This run uses the IHP SG13G2 PDK with a modified .lib file. The gates' delay, capacitance and power values were changed, so the results differ from those of the original IHP SG13G2. The other PDK files (.lef, .gds, wire RC) are unchanged.

--- config.mk ---
export PLATFORM = ihp-sg13g2
export DESIGN_NAME = fetch_unit
export DESIGN_NICKNAME = d
export VERILOG_FILES = /design/src/rtl/fetch_unit.sv
export SDC_FILE = /design/constraint.sdc
export NUM_CORES = 1
export LEC_CHECK = 0
export CORE_ASPECT_RATIO = 1.4
export CORE_MARGIN = 35
export CORE_UTILIZATION = 50
export CTS_CLUSTER_SIZE = 8
export DETAILED_ROUTE_END_ITERATION = 16
export DONT_BUFFER_PORTS = 1
export GPL_ROUTABILITY_DRIVEN = 0
export LIB_FILES = /design/modified/sg13g2_stdcell_typ_1p20V_25C.lib
export PLACE_DENSITY = 0.71
export SYNTH_ARGS = -nofsm -noshare
export SYNTH_HDL_FRONTEND = slang
export SYNTH_SLANG_ARGS = --single-unit
--- constraint.sdc ---
create_clock -name clk -period 3.2 [get_ports clk]
set_input_delay 0.64 -clock clk [delete_from_list [all_inputs] [get_ports clk]]
set_output_delay 0.64 -clock clk [all_outputs]
set_load 0.01 [all_outputs]
--- src/rtl/fetch_unit.sv ---
// fetch_unit: instruction fetch stage with credit-limited requests, in-order response FIFO and redirect flush.
module fetch_unit #(
    parameter logic [31:0] RESET_PC = 32'h0000_0000,
    parameter int          DEPTH    = 2
) (
    input  logic        clk,
    input  logic        reset,
    input  logic        redirect_valid,
    input  logic [31:0] redirect_pc,
    output logic        imem_req_valid,
    output logic [31:0] imem_req_addr,
    input  logic        imem_req_ready,
    input  logic        imem_resp_valid,
    input  logic [31:0] imem_resp_data,
    output logic        inst_valid,
    output logic [31:0] inst_data,
    output logic [31:0] inst_pc,
    input  logic        inst_ready,
    output logic [31:0] pc_next
);
    localparam int AW = $clog2(DEPTH);
    localparam int CW = AW + 1;
    localparam logic [CW:0] DEPTH_W = DEPTH[CW:0];

    logic [31:0]   fetch_pc;
    logic [CW-1:0] outstanding, drop_cnt, fifo_count;
    logic [AW-1:0] f_head, f_tail, q_head, q_tail;
    logic [31:0]   f_data [DEPTH];
    logic [31:0]   f_pc   [DEPTH];
    logic [31:0]   q_pc   [DEPTH];
    logic          req_fire, resp_ok, drop, push, pop;

    // Outstanding requests plus buffered words never exceed DEPTH, so responses always find a slot
    assign imem_req_valid = !reset && !redirect_valid && ({1'b0, outstanding} + {1'b0, fifo_count} < DEPTH_W);
    assign imem_req_addr  = fetch_pc;
    assign pc_next        = fetch_pc;
    assign req_fire       = imem_req_valid && imem_req_ready;
    assign resp_ok        = imem_resp_valid && outstanding != '0;
    assign drop           = resp_ok && (redirect_valid || drop_cnt != '0);
    assign push           = resp_ok && !drop;
    assign inst_valid     = fifo_count != '0;
    assign pop            = inst_valid && inst_ready && !redirect_valid;
    assign inst_data      = inst_valid ? f_data[f_head] : '0;
    assign inst_pc        = inst_valid ? f_pc[f_head] : '0;

    always_ff @(posedge clk or posedge reset) begin
        if (reset) begin
            fetch_pc    <= RESET_PC;
            outstanding <= '0;
            drop_cnt    <= '0;
            fifo_count  <= '0;
            f_head      <= '0;
            f_tail      <= '0;
            q_head      <= '0;
            q_tail      <= '0;
        end else begin
            outstanding <= outstanding + CW'(req_fire) - CW'(resp_ok);
            if (req_fire) begin
                fetch_pc <= fetch_pc + 32'd4;
                q_tail   <= q_tail + AW'(1);
            end
            if (resp_ok)
                q_head <= q_head + AW'(1);
            // Every request still in flight after a redirect is stale and must be discarded
            if (redirect_valid) begin
                fetch_pc   <= redirect_pc & ~32'd3;
                drop_cnt   <= outstanding - CW'(resp_ok);
                fifo_count <= '0;
                f_head     <= '0;
                f_tail     <= '0;
            end else begin
                drop_cnt   <= drop_cnt - CW'(drop);
                fifo_count <= fifo_count + CW'(push) - CW'(pop);
                if (push)
                    f_tail <= f_tail + AW'(1);
                if (pop)
                    f_head <= f_head + AW'(1);
            end
        end
    end

    always_ff @(posedge clk) begin
        if (req_fire)
            q_pc[q_tail] <= fetch_pc;
        if (push) begin
            f_data[f_tail] <= imem_resp_data;
            f_pc[f_tail]   <= q_pc[q_head];
        end
    end

    assert property (@(posedge clk) disable iff (reset) imem_resp_valid |-> outstanding != '0);
endmodule

--- ihp-sg13g2_excerpts/config.mk ---
# Excerpt of ihp-sg13g2/config.mk
# A value set with ?= is a default, which the design's own settings replace.
export DONT_USE_CELLS += \
sg13g2_lgcp_1 \
sg13g2_sighold \
sg13g2_slgcp_1 \
sg13g2_dfrbp_2
export MIN_ROUTING_LAYER    ?= Metal2
export MAX_ROUTING_LAYER    ?= Metal5
--- ihp-sg13g2_excerpts/tech.lef ---
# Excerpt of ihp-sg13g2/lef/sg13g2_tech.lef
LAYER Metal1
  TYPE ROUTING ;
  DIRECTION HORIZONTAL ;
  PITCH 0.42 ;
  WIDTH 0.16 ;
END Metal1
LAYER Metal2
  TYPE ROUTING ;
  DIRECTION VERTICAL ;
  PITCH 0.48 ;
  WIDTH 0.20 ;
END Metal2
LAYER Metal3
  TYPE ROUTING ;
  DIRECTION HORIZONTAL ;
  PITCH 0.42 ;
  WIDTH 0.20 ;
END Metal3
LAYER Metal4
  TYPE ROUTING ;
  DIRECTION VERTICAL ;
  PITCH 0.48 ;
  WIDTH 0.20 ;
END Metal4
LAYER Metal5
  TYPE ROUTING ;
  DIRECTION HORIZONTAL ;
  PITCH 0.42 ;
  WIDTH 0.20 ;
END Metal5
# Excerpt of ihp-sg13g2/lef/sg13g2_stdcell.lef
SITE CoreSite
  CLASS CORE ;
  SIZE 0.48 BY 3.78 ;
END CoreSite
--- ihp-sg13g2_excerpts/setRC.tcl ---
# Excerpt of ihp-sg13g2/setRC.tcl
# kohm/um and pF/um, for estimates until the routed wires are extracted.
set_layer_rc -layer Metal2 -resistance 2.53519E-03 -capacitance 1.69121E-04
set_layer_rc -layer Metal3 -resistance 1.54329E-03 -capacitance 1.82832E-04
set_layer_rc -layer Metal4 -resistance 6.31424E-04 -capacitance 1.66454E-04
set_layer_rc -layer Metal5 -resistance 6.84051E-04 -capacitance 8.57431E-05
set_wire_rc -signal -resistance 2.07259E-03 -capacitance 1.73072E-04
set_wire_rc -clock -resistance 2.48603E-03 -capacitance 1.44812E-04
--- ihp-sg13g2_excerpts/modified/cells.lib ---
/* modified .lib: these are not the original PDK's values */
/* An excerpt, not the whole library; the values are the modified ones that the flow read. Cells:
   for some kinds of gate, the type with the most instances after synthesis (run 1). It also covers
   part of the worst setup path after synthesis (run 1). Delay tables are given for some arcs of
   that path, cut to the rows and columns near its slews and loads. Of an arc's conditions, only
   those that set its delay on the path are kept. The other tables are samples, cut to their first
   index points. Everything else is left out. */
/* /design/modified/sg13g2_stdcell_typ_1p20V_25C.lib (modified) */
library (sg13g2_stdcell_typ_1p20V_25C) {
  delay_model : table_lookup;
  capacitive_load_unit (1,pf);
  leakage_power_unit : "1pW";
  time_unit : "1ns";
  voltage_unit : "1V";
  input_threshold_pct_fall : 50;
  input_threshold_pct_rise : 50;
  nom_voltage : 1.2;
  output_threshold_pct_fall : 50;
  output_threshold_pct_rise : 50;
  slew_lower_threshold_pct_fall : 20;
  slew_lower_threshold_pct_rise : 20;
  slew_upper_threshold_pct_fall : 80;
  slew_upper_threshold_pct_rise : 80;
  power_lut_template (POWER_7x7ds1) {
    variable_1 : input_transition_time;
    variable_2 : total_output_net_capacitance;
  }
  lu_table_template (TIMING_DELAY_7x7ds1) {
    variable_1 : input_net_transition;
    variable_2 : total_output_net_capacitance;
  }
  power_lut_template (passive_POWER_7x1ds1) {
    variable_1 : input_transition_time;
  }
  cell (sg13g2_a21oi_1) {
    area : 9.072;
    cell_leakage_power : 88.1473;
    pin (Y) {
      direction : "output";
      function : "!((A1*A2)+B1)";
      max_capacitance : 0.3;
      timing () {
        related_pin : "A1";
        timing_sense : negative_unate;
        timing_type : combinational;
        cell_rise (TIMING_DELAY_7x7ds1) {
          index_1 ("0.0186, 0.0966");
          index_2 ("0.001, 0.0234");
          values ( \
            "0.0619215, 0.235888", \
            "0.0958951, 0.278734" \
          );
        }
      }
    }
    pin (A1) {
      direction : "input";
      capacitance : 0.00262211;
    }
    pin (A2) {
      direction : "input";
      capacitance : 0.00265306;
    }
    pin (B1) {
      direction : "input";
      capacitance : 0.00250411;
    }
  }
  cell (sg13g2_and2_1) {
    area : 9.072;
    cell_leakage_power : 68.805;
    pin (X) {
      direction : "output";
      function : "(A*B)";
      max_capacitance : 0.3;
      timing () {
        related_pin : "A";
        timing_sense : positive_unate;
        timing_type : combinational;
        cell_rise (TIMING_DELAY_7x7ds1) {
          index_1 ("0.0186, 0.0966, 0.174");
          index_2 ("0.001, 0.0234, 0.039");
          values ( \
            "0.0709383, 0.144538, 0.1913", \
            "0.105381, 0.180022, 0.226703", \
            "0.127984, 0.203509, 0.250431" \
          );
        }
      }
    }
    pin (A) {
      direction : "input";
      capacitance : 0.00272054;
    }
    pin (B) {
      direction : "input";
      capacitance : 0.00271365;
    }
  }
  cell (sg13g2_buf_1) {
    area : 7.2576;
    cell_leakage_power : 59.5712;
    pin (X) {
      direction : "output";
      function : "A";
      max_capacitance : 0.3;
      timing () {
        related_pin : "A";
        timing_sense : positive_unate;
        timing_type : combinational;
        cell_rise (TIMING_DELAY_7x7ds1) {
          index_1 ("0.0186, 0.0966");
          index_2 ("0.001, 0.0234, 0.039");
          values ( \
            "0.0979108, 0.227171, 0.313015", \
            "0.163459, 0.293979, 0.379964" \
          );
        }
      }
    }
    pin (A) {
      direction : "input";
      capacitance : 0.00167491;
    }
  }
  cell (sg13g2_buf_16) {
    area : 45.36;
    pin (X) {
      direction : "output";
      function : "A";
      max_capacitance : 4.8;
      timing () {
        related_pin : "A";
        timing_sense : positive_unate;
        timing_type : combinational;
        cell_rise (TIMING_DELAY_7x7ds1) {
          index_1 ("0.0186, 0.0966, 0.174");
          index_2 ("0.001, 0.3744");
          values ( \
            "0.11026, 0.255986", \
            "0.184412, 0.332489", \
            "0.232511, 0.38456" \
          );
        }
      }
    }
    pin (A) {
      direction : "input";
      capacitance : 0.0126169;
    }
  }
  cell (sg13g2_buf_2) {
    area : 9.072;
    pin (X) {
      direction : "output";
      function : "A";
      max_capacitance : 0.6;
      timing () {
        related_pin : "A";
        timing_sense : positive_unate;
        timing_type : combinational;
        cell_rise (TIMING_DELAY_7x7ds1) {
          index_1 ("0.0186, 0.0966");
          index_2 ("0.001, 0.0468");
          values ( \
            "0.110455, 0.248618", \
            "0.184212, 0.324504" \
          );
        }
      }
    }
    pin (A) {
      direction : "input";
      capacitance : 0.00193825;
    }
  }
  cell (sg13g2_buf_4) {
    area : 14.5152;
    pin (X) {
      direction : "output";
      function : "A";
      max_capacitance : 1.2;
      timing () {
        related_pin : "A";
        timing_sense : positive_unate;
        timing_type : combinational;
        cell_rise (TIMING_DELAY_7x7ds1) {
          index_1 ("0.0186, 0.0966, 0.174");
          index_2 ("0.001, 0.0936, 0.156");
          values ( \
            "0.1396, 0.28855, 0.375273", \
            "0.221747, 0.373027, 0.4593", \
            "0.279876, 0.436028, 0.521967" \
          );
        }
      }
    }
    pin (A) {
      direction : "input";
      capacitance : 0.00273959;
    }
  }
  cell (sg13g2_dfrbpq_1) {
    area : 48.9888;
    cell_leakage_power : 469.675;
    pin (Q) {
      direction : "output";
      function : "IQ";
      max_capacitance : 0.3;
      timing () {
        related_pin : "CLK";
        timing_sense : non_unate;
        timing_type : rising_edge;
        cell_rise (TIMING_DELAY_7x7ds1) {
          index_1 ("0.0186, 0.0966");
          index_2 ("0.001, 0.0234, 0.039");
          values ( \
            "0.300119, 0.425388, 0.508554", \
            "0.372255, 0.498628, 0.582017" \
          );
        }
      }
    }
    pin (CLK) {
      direction : "input";
      capacitance : 0.00227114;
      internal_power () {
        rise_power (passive_POWER_7x1ds1) {
          index_1 ("0.0186, 0.0966");
          values ( \
            "0.00673855, 0.0065029" \
          );
        }
      }
    }
    pin (D) {
      direction : "input";
      capacitance : 0.00116409;
    }
    pin (RESET_B) {
      direction : "input";
      capacitance : 0.00417106;
    }
    ff (IQ,IQN) {
      clear : "RESET_B'";
      clocked_on : "CLK";
      next_state : "D";
    }
  }
  cell (sg13g2_inv_1) {
    area : 5.4432;
    cell_leakage_power : 48.5125;
    pin (Y) {
      direction : "output";
      function : "!(A)";
      max_capacitance : 0.3;
      timing () {
        related_pin : "A";
        timing_sense : negative_unate;
        timing_type : combinational;
        cell_rise (TIMING_DELAY_7x7ds1) {
          index_1 ("0.0186, 0.0966, 0.174");
          index_2 ("0.001, 0.0234");
          values ( \
            "0.0232381, 0.0959335", \
            "0.0450117, 0.143938", \
            "0.055889, 0.181964" \
          );
        }
      }
    }
    pin (A) {
      direction : "input";
      capacitance : 0.00283878;
    }
  }
  cell (sg13g2_mux2_1) {
    area : 18.144;
    cell_leakage_power : 140.413;
    pin (X) {
      direction : "output";
      function : "(!S*A0)+(S*A1)";
      max_capacitance : 0.3;
      timing () {
        related_pin : "S";
        timing_sense : negative_unate;
        timing_type : combinational;
        when : "(A0 * !A1)";
        cell_fall (TIMING_DELAY_7x7ds1) {
          index_1 ("0.0186, 0.0966");
          index_2 ("0.001, 0.0234");
          values ( \
            "0.27167, 0.401181", \
            "0.337104, 0.466474" \
          );
        }
      }
      internal_power () {
        related_pin : "S";
        rise_power (POWER_7x7ds1) {
          index_1 ("0.0186, 0.0966, 0.174");
          index_2 ("0.001, 0.0234, 0.039");
          values ( \
            "0.00916754, 0.00955194, 0.00957972", \
            "0.00907528, 0.0094402, 0.00949918", \
            "0.00904377, 0.00933718, 0.00939939" \
          );
        }
      }
    }
    pin (A0) {
      direction : "input";
      capacitance : 0.00308641;
    }
    pin (A1) {
      direction : "input";
      capacitance : 0.00320192;
    }
    pin (S) {
      direction : "input";
      capacitance : 0.00560584;
    }
  }
  cell (sg13g2_nand2_1) {
    area : 7.2576;
    cell_leakage_power : 81.2456;
    pin (Y) {
      direction : "output";
      function : "!(A*B)";
      max_capacitance : 0.3;
      internal_power () {
        related_pin : "B";
        rise_power (POWER_7x7ds1) {
          index_1 ("0.0186, 0.0966, 0.174");
          index_2 ("0.001, 0.0234, 0.039");
          values ( \
            "0.00218669, 0.00235208, 0.00232441", \
            "0.00201568, 0.00219948, 0.00220531", \
            "0.0021461, 0.00213035, 0.00217195" \
          );
        }
      }
    }
    pin (A) {
      direction : "input";
      capacitance : 0.00271277;
    }
    pin (B) {
      direction : "input";
      capacitance : 0.00279943;
    }
  }
  cell (sg13g2_nand3b_1) {
    area : 12.7008;
    pin (Y) {
      direction : "output";
      function : "!(!A_N*B*C)";
      max_capacitance : 0.3;
      timing () {
        related_pin : "A_N";
        timing_sense : positive_unate;
        timing_type : combinational;
        cell_rise (TIMING_DELAY_7x7ds1) {
          index_1 ("0.0966, 0.174, 0.3294");
          index_2 ("0.001, 0.0234");
          values ( \
            "0.0989486, 0.172001", \
            "0.122733, 0.19628", \
            "0.156583, 0.231888" \
          );
        }
      }
    }
    pin (A_N) {
      direction : "input";
      capacitance : 0.00208921;
    }
    pin (B) {
      direction : "input";
      capacitance : 0.0027947;
    }
    pin (C) {
      direction : "input";
      capacitance : 0.00281045;
    }
  }
  cell (sg13g2_nor2b_1) {
    area : 9.072;
    cell_leakage_power : 125.048;
    pin (Y) {
      direction : "output";
      function : "!(A+!B_N)";
      max_capacitance : 0.3;
      timing () {
        related_pin : "A";
        timing_sense : negative_unate;
        timing_type : combinational;
        cell_rise (TIMING_DELAY_7x7ds1) {
          index_1 ("0.0186, 0.0966, 0.174");
          index_2 ("0.001, 0.0234");
          values ( \
            "0.0409735, 0.194982", \
            "0.0675748, 0.235898", \
            "0.0819149, 0.27469" \
          );
        }
      }
    }
    pin (A) {
      direction : "input";
      capacitance : 0.00271884;
    }
    pin (B_N) {
      direction : "input";
      capacitance : 0.00210731;
    }
  }
  cell (sg13g2_o21ai_1) {
    area : 9.072;
    cell_leakage_power : 103.845;
    pin (Y) {
      direction : "output";
      function : "!((A1+A2)*B1)";
      max_capacitance : 0.3;
      timing () {
        related_pin : "A1";
        timing_sense : negative_unate;
        timing_type : combinational;
        cell_rise (TIMING_DELAY_7x7ds1) {
          index_1 ("0.0186, 0.0966, 0.174");
          index_2 ("0.001, 0.0234, 0.039");
          values ( \
            "0.123657, 0.41371, 0.61232", \
            "0.176394, 0.473659, 0.672793", \
            "0.210685, 0.524965, 0.724828" \
          );
        }
      }
    }
    pin (A1) {
      direction : "input";
      capacitance : 0.00360756;
    }
    pin (A2) {
      direction : "input";
      capacitance : 0.00357444;
    }
    pin (B1) {
      direction : "input";
      capacitance : 0.0034343;
    }
  }
  cell (sg13g2_or3_1) {
    area : 12.7008;
    cell_leakage_power : 60.9615;
    pin (X) {
      direction : "output";
      function : "(A+B+C)";
      max_capacitance : 0.3;
      timing () {
        related_pin : "A";
        timing_sense : positive_unate;
        timing_type : combinational;
        cell_rise (TIMING_DELAY_7x7ds1) {
          index_1 ("0.0186, 0.0966, 0.174");
          index_2 ("0.001, 0.0234, 0.039");
          values ( \
            "0.118138, 0.241921, 0.32191", \
            "0.192959, 0.317463, 0.397379", \
            "0.243827, 0.37033, 0.450176" \
          );
        }
      }
    }
    pin (A) {
      direction : "input";
      capacitance : 0.00267206;
    }
    pin (B) {
      direction : "input";
      capacitance : 0.00260346;
    }
    pin (C) {
      direction : "input";
      capacitance : 0.00247517;
    }
  }
  cell (sg13g2_tiehi) {
    area : 7.2576;
    cell_leakage_power : 37.743;
    pin (L_HI) {
      direction : "output";
      function : "1";
    }
  }
  cell (sg13g2_xnor2_1) {
    area : 14.5152;
    cell_leakage_power : 157.761;
    pin (Y) {
      direction : "output";
      function : "!(A^B)";
      max_capacitance : 0.3;
      timing () {
        related_pin : "A";
        timing_sense : non_unate;
        timing_type : combinational;
        cell_rise (TIMING_DELAY_7x7ds1) {
          index_1 ("0.0186, 0.0966, 0.174");
          index_2 ("0.001, 0.0234, 0.039");
          values ( \
            "0.0652753, 0.223698, 0.331616", \
            "0.0983254, 0.2623, 0.370655", \
            "0.118857, 0.29564, 0.404932" \
          );
        }
      }
    }
    pin (A) {
      direction : "input";
      capacitance : 0.00489096;
    }
    pin (B) {
      direction : "input";
      capacitance : 0.00442683;
    }
  }
}
(results with the modified .lib)
Word level (Yosys, flattened, before mapping):

Memory sizes are Yosys's and may differ from the RTL's.
Cells that the tools add are included.

* logic and storage cells: 56
* input port bits: 70
* register bits after elaboration: 42
* output and inout bits: 130
* RAM bits: 192
* memories kept: 3

* reduce and logical (&&, ||, !) cells: 18
* mux-type cells: 14
* $lt $le $gt $ge: 1
* $add $sub $neg: 12

Memory list
* f_data: depth 2, bits a word 32, read ports 1, clocked after Yosys merged registers in 0, write ports 1, RTL line 28 `logic [31:0] f_data [DEPTH];`
* f_pc: depth 2, bits a word 32, read ports 1, clocked after Yosys merged registers in 0, write ports 1, RTL line 29 `logic [31:0] f_pc [DEPTH];`
* q_pc: depth 2, bits a word 32, read ports 1, clocked after Yosys merged registers in 0, write ports 1, RTL line 30 `logic [31:0] q_pc [DEPTH];`

Operators with widths (number)
* $mux W32: 4
* $add A32 B3 Y32 const B: 1
* $reduce_bool A2 Y1: 6
* $logic_and A1 B1 Y1: 8
* $mux W1: 8
* $sub A2 B1 Y2: 4
* $add A1 B1 Y1 const B: 4
* $add A2 B1 Y2: 2
* $mux W2: 2
* $add A2 B2 Y3: 1
* $logic_not A1 Y1: 3
* $lt A3 B2 Y1 const B: 1
* $logic_or A1 B1 Y1: 1

Longest topological paths before layout:

Gate-level depths: netlist (run 1).

* depth after elaboration: 8
* depth in mapped cells: 9
* depth with buffers taken out: 6

Worst setup path before layout (run 1):

No wires, ideal clock.

* path kind: in2reg
* start: input port redirect_valid
* end: memory f_data[0][0]
* path buffers: 5
* data arrival time: 1.992 ns
* required time: 2.946 ns
* path slack: 0.953 ns
* library setup time: 0.254 ns
* cell stages on the path: 7
* cells stage by stage: buf_1 buf_2 nand3b_1 buf_4 buf_16 buf_16 mux2_1

* cells in the longest elaborated chain, start to end: 6

RTL lines
* from (decl): RTL line 8 `input logic redirect_valid,`
* $logic_or A1 B1 Y1: RTL line 39 `assign drop = resp_ok && (redirect_valid || drop_cnt != '0);`
* $logic_and A1 B1 Y1: RTL line 39
* $logic_not A1 Y1: RTL line 40 `assign push = resp_ok && !drop;`
* $logic_and A1 B1 Y1: RTL line 40
* $mux W1: RTL line 85 `if (push) begin`
* $mux W1 (implied by the code): RTL line 86 `f_data[f_tail] <= imem_resp_data;`
* to (decl): RTL line 28

Every way passes these cells.

Final worst setup path (run 1):

* start: register f_head
* end: output port inst_pc[23]

* cells in the longest elaborated chain, start to end: 2

RTL lines
* from (decl): RTL line 27 `logic [AW-1:0] f_head, f_tail, q_head, q_tail;`
* from (signal assigned): RTL line 77 `f_head <= f_head + AW'(1);`
* $mem_v2 Z2 W32
* $mux W32: RTL line 44 `assign inst_pc = inst_valid ? f_pc[f_head] : '0;`
* to (decl): RTL line 17 `output logic [31:0] inst_pc,`

Every way passes these cells.

The excerpt's cells in the synthesized netlist (run 1):

Instances and area
* dfrbpq_1: number 224, total area 10973.5 um^2
* nand2_1: number 177, total area 1284.6 um^2
* mux2_1: number 115, total area 2086.6 um^2
* o21ai_1: number 110, total area 997.9 um^2
* a21oi_1: number 97, total area 880.0 um^2
* buf_1: number 78, total area 566.1 um^2
* nor2b_1: number 38, total area 344.7 um^2
* buf_4: number 21, total area 304.8 um^2
* inv_1: number 21, total area 114.3 um^2
* buf_2: number 20, total area 181.4 um^2
* buf_16: number 7, total area 317.5 um^2
* and2_1: number 6, total area 54.4 um^2
* xnor2_1: number 5, total area 72.6 um^2
* nand3b_1: number 5, total area 63.5 um^2
* or3_1: number 3, total area 38.1 um^2
* tiehi: number 1, total area 7.3 um^2
* types not in the excerpt (19): number 184, total area 1988.1 um^2
* all cells: number 1112, total area 20275.5 um^2

Worst setup path after synthesis (run 1), arc by arc:

No wires, ideal clock.

* path kind: in2reg
* arrival at the input port: 0.6400 ns

Arc by arc
* buf_1: pins A->X, edge in and out rise->rise, slew at the input 0.0000 ns, load capacitance 0.0094 pF, arc delay 0.1307 ns
* buf_2: pins A->X, edge in and out rise->rise, slew at the input 0.0938 ns, load capacitance 0.0260 pF, arc delay 0.2582 ns
* nand3b_1: pins A_N->Y, edge in and out rise->rise, slew at the input 0.1290 ns, load capacitance 0.0029 pF, arc delay 0.1150 ns
* buf_4: pins A->X, edge in and out rise->rise, slew at the input 0.0489 ns, load capacitance 0.0157 pF, arc delay 0.1953 ns
* buf_16: pins A->X, edge in and out rise->rise, slew at the input 0.0675 ns, load capacitance 0.0541 pF, arc delay 0.1777 ns
* buf_16: pins A->X, edge in and out rise->rise, slew at the input 0.0580 ns, load capacitance 0.0566 pF, arc delay 0.1696 ns
* mux2_1: pins S->X, edge in and out rise->fall, slew at the input 0.0584 ns, load capacitance 0.0012 pF, arc delay 0.3060 ns

* data arrival time: 1.9925 ns
* required time: 2.9459 ns
* path slack: 0.9534 ns

(results with the modified .lib)
==> results.yml, run 1 <==
routing:
  vias: 7542
  viasPerCell: 5.748
  drtAntennaViolNets: 0
  dr.first_iter.drc_count: 314
  metal2_length_um: 19600
  wl_metal3_um: 17610
  wl_per_cell_um: 28.90
  wirelength_um: 37910
  wl_metal4_um: 690
  drc: 0
  drtPass1Iterations: 4
pwr:
  p_per_area_nw_per_um2: 297.9
  peakVddDrop_mv: 5.588
  p_leak_nw: 831.0
  power_mw: 6.629
worst_setup_path:
  slowest_delay_ns: 0.49
  critPathLaunchType: "flip-flop"
  crit_family: "buffers and inverters"
  path_cells: "buf_8 -> buf_2 -> buf_1 -> nand2_1 -> a21oi_1"
  crit_type: "flip-flop to output pin"
  crit_slowest_cell: "dfrbpq_2"
  required_ns: 2.56
  endpoint_kind: "output pin"
  crit_fanout: 8
  path_buf_inv: 3
  cp_data_arrival_time_ns: 2.32
timing:
  tightestPinTransition_ns: 0.5423
  finalSetupViolCount: 0
  whs_ns: 0.1094
  slew_viol_final: 0
  final.period_utilization_pct: 92.37
  fin_tns_setup_ns: 0
  skew_ns: 0.006291
  fmax_mhz: 338.3
  final.setup.worst_slack_ns: 0.2443
  rsz0062_at_grt: "no"
  timing.final.crit_period_ns: 2.956
  slew_headroom_pct: 78.37
  drv_fanout: 0
  timing.final.hold_violations: 0
global_routing:
  grt_pass1_wl_um: 55430
  grt_usage_pct: 6.532
  grt.overflow.total: 0
  grt_max_degree: 49
  grt_pass1_vias: 7511
  antenna_found_initial: 0
run:
  maxCapViolations: 0
synth:
  ys_ff_latch: 224
  syn-cell-area_um2: 20280
  yosys.area.top_type: "dfrbpq_1"
  synth_ff_type: "dfrbpq_1"
  ys_seq_area_share_pct: 54.12
  yosysMostFrequentCell: "dfrbpq_1"
  synth.distinct_cells: 35
  ys_warn_count: 1
  synth_top_area_share_pct: 54.12
  syn_inst: 1112
  synth.avg_cell_area_um2: 18.23
  ys_top_cells_by_count: "dfrbpq_1, nand2_1, mux2_1"
  synth.area.top_cells: "dfrbpq_1, mux2_1, nand2_1"
placement:
  portBuffers: 0
  dpl_cell_area_um2: 20820
  dpl.cell_count: 1279
  dp_slack_ns: 0.3542
  dpl.hpwl_um: 30450
die:
  ios: 200
  core_area_um2: 39820
  die_h_um: 308.3
  start_util_pct: 50.92
  die_w_um: 240.2
  tapcell.inserted: 0
  rows: 62
  die_area_um2: 74040
cells_and_area:
  diodes: 0
  area_growth_pct: 9.736
  design_area_um2: 22250
  fin_nets: 1384
  fin_util_pct: 55.87
  final.fill_count: 2121
  drive_gt1_share_pct: 4.573
  final_cells: 1312
clocking:
  ctsHtreeMaxLevel: 2
  clk_latency_ns: 0.62
  cts_max_path_buffers: 3
  clkTransAtPathRegs_ns: 0.05
  hold_buffers: 0
  cts_root_buffer: "buf_8"
  cts_tree: "built"
  clock_sinks: 224
  cts-buffers-inserted: 33
worst_hold_path:
  hp-class: "input pin to flip-flop"
run_status:
  status: "complete, no violations"
-- kinds of logic (layout without fill, tap and decap cells) --
| family | Yosys count | count (layout) | share of synthesized area (%) |
|---|---|---|---|
| other | 2 | 190 | 0.07159 |
| DFF | 224 | 224 | 54.12 |
| AOI/OAI and AO/OA | 224 | 224 | 10.24 |
| buffers and inverters | 161 | 173 | 8.949 |
| xor gates and xnor gates | 6 | 6 | 0.4295 |
| and+or+nand+nor | 380 | 380 | 15.90 |
| muxes | 115 | 115 | 10.29 |
-- registers in the layout, summed over array words and instances (netlist names) --
| signal | count |
|---|---|
| f_head | 1 |
| f_data | 64 |
| q_tail | 1 |
| q_head | 1 |
| outstanding | 2 |
| drop_cnt | 2 |
| f_pc | 60 |
| imem_req_addr | 30 |
| q_pc | 60 |
| fifo_count | 2 |
| f_tail | 1 |
-- worst paths after layout --
kind | end | slack [ns] | from | cells past startpoint
min in group asynchronous | imem_req_addr[7] | 0.46 | reset | 1
worst max-delay path | inst_pc[23] | 0.24 | f_head | 5
worst min-delay path | fifo_count[0] | 0.11 | redirect_valid | 1
worst max register to register | f_pc[0][9] | 0.38 | outstanding[1] | 7
max in group asynchronous | imem_req_addr[13] | 1.97 | reset | 3
worst min register to register | q_tail | 0.54 | q_tail | 1
-- where the power goes --
group | internal [mW] | switching [mW]
clock network | 1.07 | 0.645
registers | 3.20 | 0.389
logic | 0.656 | 0.666
total | 4.93 | 1.70
-- worst reg2reg max path: stages, from the launching register on --
cell,delay (ns)
dfrbpq_1,0.53
nor2_1,0.15
nor3_2,0.25
nand3b_1,0.21
buf_1,0.34
buf_1,0.37
buf_1,0.36
o21ai_1,0.28
-- layout make-up --
cell class | instances | area, µm² | share of cell area [%]
Sequential cell | 224 | 10980 | 49.33
Timing Repair Buffer | 119 | 916.3 | 4.118
Tie cell | 190 | 1379 | 6.198
Inverter | 21 | 114.3 | 0.5137
Clock buffer | 33 | 1388 | 6.238
Multi-Input combinational cell | 725 | 7477 | 33.61
-- cells in the final DEF, fill, tap and decap left out, types with 2 or more instances in the layout --
master    netlist  final
a21oi_1        97     97
inv_1          21     21
nand3b_1        5      5
mux2_1        115    115
nor4_1          5      5
buf_1          78    101
buf_2          20     16
dfrbpq_1      224    223
nand4_1        13     13
a21o_1          3      3
nand2b_2        2      2
tielo           1      6
nor3_1          8      8
nand2b_1       70     70
and2_1          6      6
nor2_1         18     17
nand2_1       177    177
buf_8          14      6
or3_1           3      3
or2_1           2      2
nor2b_1        38     38
nand3_1        24     24
xnor2_1         5      5
nor3_2          3      3
a221oi_1        2      2
a22oi_1        12     12
tiehi           1    184
o21ai_1       110    110
buf_16          7     28
and4_1          3      3
-- per-layer routing --
layer	global-route usage, %	vias to the layer above	part of all wire (%)
Metal3	10.87	117	46
Metal1	-	4103	-
Metal4	0	2	1.8
Metal2	15.74	3320	52
Metal5	0	-	0.013
-- what timing repair did --
item / in CTS / in global routing
setup buffers: 0 / 0
setup endpoints to repair: 40 / 29
pin swaps: 0 / 0
resized for setup: 7 / 9
Note: power is estimated with default switching activity, not from simulation.
==> inputs of run 2 (changes only) <==
--- a/config.mk
+++ b/config.mk
@@ -8,12 +8,14 @@
 export CORE_ASPECT_RATIO = 1.4
 export CORE_MARGIN = 35
 export CORE_UTILIZATION = 50
+export CTS_CLUSTER_DIAMETER = 150
 export CTS_CLUSTER_SIZE = 8
 export DETAILED_ROUTE_END_ITERATION = 16
 export DONT_BUFFER_PORTS = 1
 export GPL_ROUTABILITY_DRIVEN = 0
 export LIB_FILES = /design/modified/sg13g2_stdcell_typ_1p20V_25C.lib
 export PLACE_DENSITY = 0.71
+export RECOVER_POWER = 100
 export SYNTH_ARGS = -nofsm -noshare
 export SYNTH_HDL_FRONTEND = slang
 export SYNTH_SLANG_ARGS = --single-unit
(results with the modified .lib)
==> results.yml, run 2 (synthesized netlist as in run 1, its figures left out) <==
cells_and_area:
  final_cells: 1312
  drive_gt1_share_pct: 3.963
  regArea_um2: 10980
  final_cell_mix: "dfrbpq_1, tiehi, nand2_1"
  design_area_um2: 22220
  largest_reg_flops: 64
  fin_nets: 1384
  diodes: 0
  regMostFlops: "f_data"
  top_regs: "f_data: 64 flops, f_pc: 60 flops, q_pc: 60 flops"
  multiInputGateArea_um2: 7454
  final.fill_count: 2124
  area_growth_pct: 9.584
  final_common_cell: "dfrbpq_1"
timing:
  timing.final.hold_violations: 0
  tightestPinTransition_ns: 0.5396
  timing.final.crit_period_ns: 2.941
  slew_viol_final: 0
  fin_tns_setup_ns: 0
  rsz0062_at_grt: "no"
  finalSetupViolCount: 0
  fmax_mhz: 340.0
  slew_headroom_pct: 78.48
  drv_fanout: 0
  final.period_utilization_pct: 91.90
  skew_ns: 0.008754
worst_setup_path:
  crit_fanout: 8
  critPathLaunchType: "flip-flop"
  cp_data_arrival_time_ns: 2.30
  required_ns: 2.56
  r2r-start: "outstanding[1]"
  crit_type: "flip-flop to output pin"
  endpoint_kind: "output pin"
  crit_start: "f_head"
worst_hold_path:
  hp-class: "input pin to flip-flop"
  hold_start: "redirect_valid"
clocking:
  cts_root_buffer: "buf_8"
  hold_buffers: 0
  cts_setup_buffers: 0
  cts-buffers-inserted: 33
  cts_tree: "built"
  clk_latency_ns: 0.62
  ctsHtreeMaxLevel: 2
  cts_max_path_buffers: 3
  clkTransAtPathRegs_ns: 0.05
  clock_sinks: 224
global_routing:
  grt_max_degree: 49
  grt_usage_pct: 6.532
  grt.overflow.total: 0
  grt_pass1_vias: 7511
  grt_pass1_wl_um: 55430
  antenna_found_initial: 0
routing:
  vias: 7584
  wl_per_cell_um: 28.90
  drtAntennaViolNets: 0
  wl_metal4_um: 797
  drc: 0
  viasPerCell: 5.780
  wl_metal3_um: 17690
  wirelength_um: 37910
  metal2_length_um: 19420
  dr.first_iter.drc_count: 329
  drtPass1Iterations: 5
pwr:
  power_mw: 6.624
  peakVddDrop_mv: 5.590
  p_per_area_nw_per_um2: 298.1
  p_leak_nw: 831.8
die:
  ios: 200
  tapcell.inserted: 0
  core_area_um2: 39820
  die_area_um2: 74040
  start_util_pct: 50.92
  die_w_um: 240.2
  rows: 62
  die_h_um: 308.3
run:
  maxCapViolations: 0
placement:
  portBuffers: 0
  dpl.hpwl_um: 30450
  dpl_cell_area_um2: 20820
  dpl.cell_count: 1279
run_status:
  status: "complete, no violations"
run 2: final cells by class:
type | count | area share (%)
Clock buffer | 33 | 6.247
Multi-Input combinational cell | 725 | 33.55
Tie cell | 190 | 6.206
Timing Repair Buffer | 119 | 4.091
Inverter | 21 | 0.5145
Sequential cell | 224 | 49.40
run 2: power by group:
part           internal [mW]  switching [mW]  total [mW]
clock network           1.07           0.646        1.72
registers               3.20           0.388        3.58
logic                  0.654           0.665        1.32
total                   4.92            1.70        6.62
run 2: what timing repair did:
item | CTS | global route
resized for setup | 7 | 9
pin swaps | 0 | 0
setup endpoints to repair | 40 | 29
cloned | 0 | 0
run 2: path summary, 6_finish.rpt:
path,to,slack [ns],cells after the start
min in group asynchronous,imem_req_addr[7],0.45,1
worst min-delay path,fifo_count[0],0.11,1
worst max register to register,f_pc[0][9],0.43,7
worst max-delay path,inst_data[6],0.26,5
worst min register to register,q_tail,0.54,1
max in group asynchronous,imem_req_addr[13],1.91,3
run 2: layer usage:
| layer | vias up | global-route usage [%] | share of wire (%) |
|---|---|---|---|
| Metal2 | 3346 | 15.74 | 51 |
| Metal1 | 4106 | - | - |
| Metal5 | - | 0 | 0.0026 |
| Metal3 | 130 | 10.87 | 47 |
| Metal4 | 2 | 0 | 2.1 |
run 2: stage by stage:
step	hold slack [ns]	worst slack, ns	utilization, %
2_1_floorplan	0.4836	0.9534	-
3_3_place_gp	0.5041	0.3806	52.27
4_1_cts	0.08802	0.1137	55.83
6_report	0.1103	0.2591	55.80
3_5_place_dp	0.5111	0.3542	52.27
5_1_grt	0.04284	0.01489	55.80
run 2: critical path: stages, from the launching register on:
cell      delay (ns)
dfrbpq_2        0.49
buf_8           0.28
buf_1           0.29
buf_2           0.33
nand2_1         0.08
a21oi_1         0.22
